--- src/rtl/nova_pkg.sv ---
// Shared sizing constants and types for the architectural register bank.
package nova_pkg;
  localparam int NUM_REGS   = 8;
  localparam int REG_ADDR_W = 3;
  localparam int DATA_W     = 32;

  typedef logic [REG_ADDR_W-1:0] reg_addr_t;
  typedef logic [DATA_W-1:0]     word_t;
endpackage

--- src/rtl/reg32_en.sv ---
// 32-bit storage register with synchronous active-high reset, load enable
// and a per-instance reset value.
module reg32_en
  import nova_pkg::*;
(
  input  logic  clk,
  input  logic  rst,
  input  logic  en,
  input  word_t rst_val,
  input  word_t d,
  output word_t q
);

  // Storage: reset has priority over a load.
  always_ff @(posedge clk) begin
    if (rst) begin
      q <= rst_val;
    end else if (en) begin
      q <= d;
    end
  end

endmodule

--- src/rtl/reg_bank_8x32.sv ---
// 8 x 32-bit register bank with two bypassed read ports and a busy-bit
// scoreboard; q0..q7 expose the raw stored state to the downstream selector.
module reg_bank_8x32
  import nova_pkg::*;
#(
  parameter int          DATA_W   = 32,
  parameter int          ZERO_REG = 1,
  parameter int          BYPASS   = 1,
  parameter logic [31:0] RST_VAL  = 32'h0000_0000
) (
  input  logic              clk,
  input  logic              rst,
  input  logic              wr_en,
  input  logic [2:0]        wr_addr,
  input  logic [DATA_W-1:0] wr_data,
  input  logic [2:0]        rd_addr_a,
  output logic [DATA_W-1:0] rd_data_a,
  output logic              rd_busy_a,
  input  logic [2:0]        rd_addr_b,
  output logic [DATA_W-1:0] rd_data_b,
  output logic              rd_busy_b,
  input  logic              busy_set,
  input  logic [2:0]        busy_addr,
  output logic [DATA_W-1:0] q0,
  output logic [DATA_W-1:0] q1,
  output logic [DATA_W-1:0] q2,
  output logic [DATA_W-1:0] q3,
  output logic [DATA_W-1:0] q4,
  output logic [DATA_W-1:0] q5,
  output logic [DATA_W-1:0] q6,
  output logic [DATA_W-1:0] q7,
  output logic [7:0]        busy_vec
);

  localparam bit ZERO_EN_P   = (ZERO_REG != 0);
  localparam bit BYPASS_EN_P = (BYPASS != 0);

  word_t          regs_r [NUM_REGS];
  logic [7:0]     busy_vec_r;
  logic [7:0]     busy_nxt_s;
  logic           wr_live_s;
  logic           hit_a_s;
  logic           hit_b_s;

  // A write to a hardwired-zero register 0 is discarded everywhere.
  assign wr_live_s = wr_en && !(ZERO_EN_P && (wr_addr == 3'd0));

  for (genvar i = 0; i < NUM_REGS; i++) begin : g_regs
    localparam bit IS_ZERO_P = ZERO_EN_P && (i == 0);
    logic en_s;
    assign en_s = wr_live_s && (wr_addr == reg_addr_t'(i));
    reg32_en u_reg (
      .clk     (clk),
      .rst     (rst),
      .en      (en_s),
      .rst_val (IS_ZERO_P ? 32'h0000_0000 : RST_VAL),
      .d       (wr_data),
      .q       (regs_r[i])
    );
  end

  // Scoreboard next state: a new producer (set) outranks retiring the old one.
  always_comb begin
    busy_nxt_s = busy_vec_r;
    for (int i = 0; i < NUM_REGS; i++) begin
      if (busy_set && (busy_addr == reg_addr_t'(i))) begin
        busy_nxt_s[i] = 1'b1;
      end else if (wr_en && (wr_addr == reg_addr_t'(i))) begin
        busy_nxt_s[i] = 1'b0;
      end else begin
        busy_nxt_s[i] = busy_vec_r[i];
      end
    end
    if (ZERO_EN_P) begin
      busy_nxt_s[0] = 1'b0;
    end else begin
      busy_nxt_s[0] = busy_nxt_s[0];
    end
  end

  // Scoreboard state register.
  always_ff @(posedge clk) begin
    if (rst) begin
      busy_vec_r <= 8'h00;
    end else begin
      busy_vec_r <= busy_nxt_s;
    end
  end

  assign hit_a_s = BYPASS_EN_P && wr_live_s && (wr_addr == rd_addr_a);
  assign hit_b_s = BYPASS_EN_P && wr_live_s && (wr_addr == rd_addr_b);

  // Read ports: forward in-flight write data and hide the busy it retires.
  always_comb begin
    if (hit_a_s) begin
      rd_data_a = wr_data;
      rd_busy_a = 1'b0;
    end else begin
      rd_data_a = regs_r[rd_addr_a];
      rd_busy_a = busy_vec_r[rd_addr_a];
    end
    if (hit_b_s) begin
      rd_data_b = wr_data;
      rd_busy_b = 1'b0;
    end else begin
      rd_data_b = regs_r[rd_addr_b];
      rd_busy_b = busy_vec_r[rd_addr_b];
    end
  end

  assign q0       = regs_r[0];
  assign q1       = regs_r[1];
  assign q2       = regs_r[2];
  assign q3       = regs_r[3];
  assign q4       = regs_r[4];
  assign q5       = regs_r[5];
  assign q6       = regs_r[6];
  assign q7       = regs_r[7];
  assign busy_vec = busy_vec_r;

endmodule
--- config.mk ---
export PLATFORM = asap7
export DESIGN_NAME = reg_bank_8x32
export DESIGN_NICKNAME = d
export VERILOG_FILES = /design/src/rtl/nova_pkg.sv /design/src/rtl/reg32_en.sv /design/src/rtl/reg_bank_8x32.sv
export SDC_FILE = /design/constraint.sdc
export NUM_CORES = 1
export LEC_CHECK = 0
export BUFFER_PORTS_ARGS = -buffer_cell BUFx2_ASAP7_75t_R
export CAP_MARGIN = 20
export CORE_MARGIN = 1.2
export CORE_UTILIZATION = 55
export CORNER = WC
export CTS_CLUSTER_SIZE = 30
export DETAILED_ROUTE_END_ITERATION = 10
export PLACE_DENSITY_LB_ADDON = 0.2
export REMOVE_ABC_BUFFERS = 1
export SYNTH_ARGS = -nofsm -noshare
export SYNTH_HDL_FRONTEND = slang
export SYNTH_HIERARCHICAL = 1
export SYNTH_MINIMUM_KEEP_SIZE = 0
export SYNTH_SLANG_ARGS = --single-unit
--- constraint.sdc ---
# times in ps, capacitances in fF
create_clock -name clk -period 900 [get_ports clk]
set_input_delay 135 -clock clk [delete_from_list [all_inputs] [get_ports clk]]
set_output_delay 135 -clock clk [all_outputs]
set_load 0.5 [all_outputs]
==> impl_metrics.tcl <==
set metrics [dict create \
    leakage_nw 3960 \
    synthCells 2720 \
    setup_tns_ps 0 \
    syn_to_final_growth_pct 8.51 \
    maxSlewHeadroom 0.0948 \
    critPathLaunchType "input port" \
    p_clk_frac 0.257 \
    hold_path.class "input port to flop" \
    clkSlewWorstSetupHoldPaths_ps 23 \
    grtUsageTotal 0.154 \
    synth.avg_cell_area_sq_um 0.118 \
    crit_path_max_fanout 55 \
    end_kind "primary output" \
    synth_seq_cells 263 \
    hold_violations 0 \
    fin_nets 3234 \
    drive_gt1_frac 0.424 \
    layout_min_cycle_time_ps 759 \
    wl_m3_mm 4.54 \
    num_rows 89 \
    die_w_um 26.6 \
    hold_buffers 0 \
    cts_tree "done" \
    fin_area_sq_um 349 \
    reg2reg_from "g_regs[3].u_reg/q[30]$_DFFE_PP_" \
    grt_pass1_vias 23600 \
    first_iter_violations 497 \
    detailed_place.area_sq_um 343 \
    drt_wl_total_mm 9.45 \
    fin_crit_sh 0.843 \
    start_util 0.555 \
    intPower_mw 0.563 \
    firstDrtPassIters 4 \
    htree_num_levels 1 \
    wl_per_cell_um 2.80 \
    pwr_density_cell_mw_per_mm2 2400 \
    fin_cells 3374 \
    peakVddDrop_v 0.00136 \
    finalSetupViolCount 0 \
    final_common_cell "BUFx2" \
    switchingPower_mw 0.273 \
    yosysWarnings 40 \
    syn_area_sq_um 322 \
    tightest_slew_ps 290 \
    grt-ovfl-total 0 \
    die-area_sq_um 707 \
    switching_share 0.325 \
    clockRootBuffer "BUFx8" \
    maxCapViolations 0 \
    diodes 0 \
    cts_made_buffers 17 \
    finalPower_mw 0.840 \
    grt_max_degree 88 \
    cts_buffer_depth 3 \
    hpwl_mm 6.27 \
    core_sq_um 580 \
    skew_ps 0 \
    clkSinkCount 263 \
    wl_m4_mm 1.27 \
    most-common-layout-cells "BUFx2, INVx1, OA21x2" \
    hold_start "rst" \
    grt_first_pass_wirelength_mm 13.7 \
    postRouteAntennaNets 0 \
    m2_length_mm 3.37 \
    p_seq_frac 0.383 \
    cts_resized 0 \
    cts_setup_buffers 0 \
    drc_errors 0 \
    path_class "input port to primary output" \
    crit_start "rd_addr_a[0]" \
    place_inst 3345 \
    yosysUniqueCellTypes 31 \
    io_buffers 376 \
    design.portCount 378 \
    crit_required_ps 765 \
    rsz0062_at_grt "no" \
    seq_area_frac_synth 0.238 \
    pwr-share-comb 0.360 \
    place_congestion 0.588 \
    status "finished clean" \
    arrival_ps 624 \
    fmaxAchievable_mhz 1320 \
    num_vias 26300 \
    maxSlewViolCount 0 \
    clock_latency_ps 125 \
    via_per_inst 7.80 \
    die-height_um 26.6 \
]
==> metrics by stage <==
| stage | hold WS (ps) | util | setup slack [ps] |
|---|---|---|---|
| after floorplan | 99.3 | - | 45.2 |
| after global routing | 67.3 | 0.602 | 147 |
| after CTS | 64.8 | 0.602 | 187 |
| after detailed placement | 103 | 0.591 | 188 |
| after global placement | 102 | 0.591 | 195 |
| final | 70.9 | 0.602 | 141 |
==> worst paths after layout <==
check | end | slack, ps | depth (start not counted)
worst max-delay path | rd_data_a[6] | 141 | 7
worst min-delay path | busy_vec[2]$_SDFFE_PP0P_ | 71 | 2
worst min register to register | busy_vec[6]$_SDFFE_PP0P_ | 104 | 2
worst max register to register | g_regs[3].u_reg/q[30]$_DFFE_PP_ | 701 | 3
==> state kept, by name, indices dropped and copies added, names as in the netlist <==
register,count
busy_vec,7
g_regs.u_reg/q,256
==> power groups by stage <==
stage          Clock (mW)  Combinational, mW  Sequential, mW
5_1_grt             0.225              0.315           0.323
3_5_place_dp            0              0.299           0.329
6_report            0.216              0.302           0.322
4_1_cts             0.216              0.300           0.322
3_3_place_gp            0              0.296           0.328
2_1_floorplan           0              0.202           0.327
==> cells by family after synthesis <==
kind of cell              after synthesis  share of synthesized area
AOI/OAI and AO/OA                     725                      0.293
xor gates and xnor gates                4                    0.00199
buffers and inverters                 599                      0.137
DFF                                   263                      0.238
other                                   1                   0.000136
and+or+nand+nor                      1128                      0.330
==> cells in the mapped netlist <==
master / count / area share
OR4x1: 66 / 0.021
AND2x2: 219 / 0.059
AOI21x1: 23 / 0.0083
AO211x2: 23 / 0.017
OA22x2: 1 / 0.00045
BUFx6f: 36 / 0.016
NAND2x1: 156 / 0.042
OA211x2: 134 / 0.049
NOR3x2: 2 / 0.0018
BUFx4f: 3 / 0.0011
OAI21x1: 31 / 0.011
OR3x1: 260 / 0.071
INVx2: 2 / 0.00036
AO21x1: 39 / 0.011
NAND2x2: 2 / 0.00091
XNOR2x2: 4 / 0.0020
AND3x1: 3 / 0.00081
BUFx12f: 38 / 0.031
NOR2x1: 281 / 0.076
BUFx3: 20 / 0.0054
OA31x2: 64 / 0.043
AND4x1: 6 / 0.0019
OR2x2: 29 / 0.0079
BUFx5: 16 / 0.0058
TIELOx1: 1 / 0.00014
OA21x2: 305 / 0.097
INVx1: 363 / 0.049
DFFHQNx1: 263 / 0.24
AOI211x1: 105 / 0.057
BUFx2: 121 / 0.027
AND2x4: 104 / 0.047
==> routing by layer <==
layer / GRT usage / share of wire
M7: 0 / 0
M6: 0 / 0.00042
M5: 0.0227 / 0.028
M4: 0.0494 / 0.13
M3: 0.322 / 0.48
M2: 0.354 / 0.36
==> final cells by class <==
class                   instances  area, sq um
clock buffers                  23         6.04
clock inverters                 6        0.583
fillers                      3294          231
inverters                     365         16.3
multi-input cells            1857          201
flip-flops and latches        263         76.7
well taps                     178         5.19
tie cells                     258         11.3
repair buffers                424         32.1
==> critical path: stages <==
cell      delay (ps)
BUFx8             48
INVx3            153
BUFx2            102
AOI21x1           28
AOI211x1          30
OA31x2            52
BUFx2             26
(Power assumes the default switching activity.)
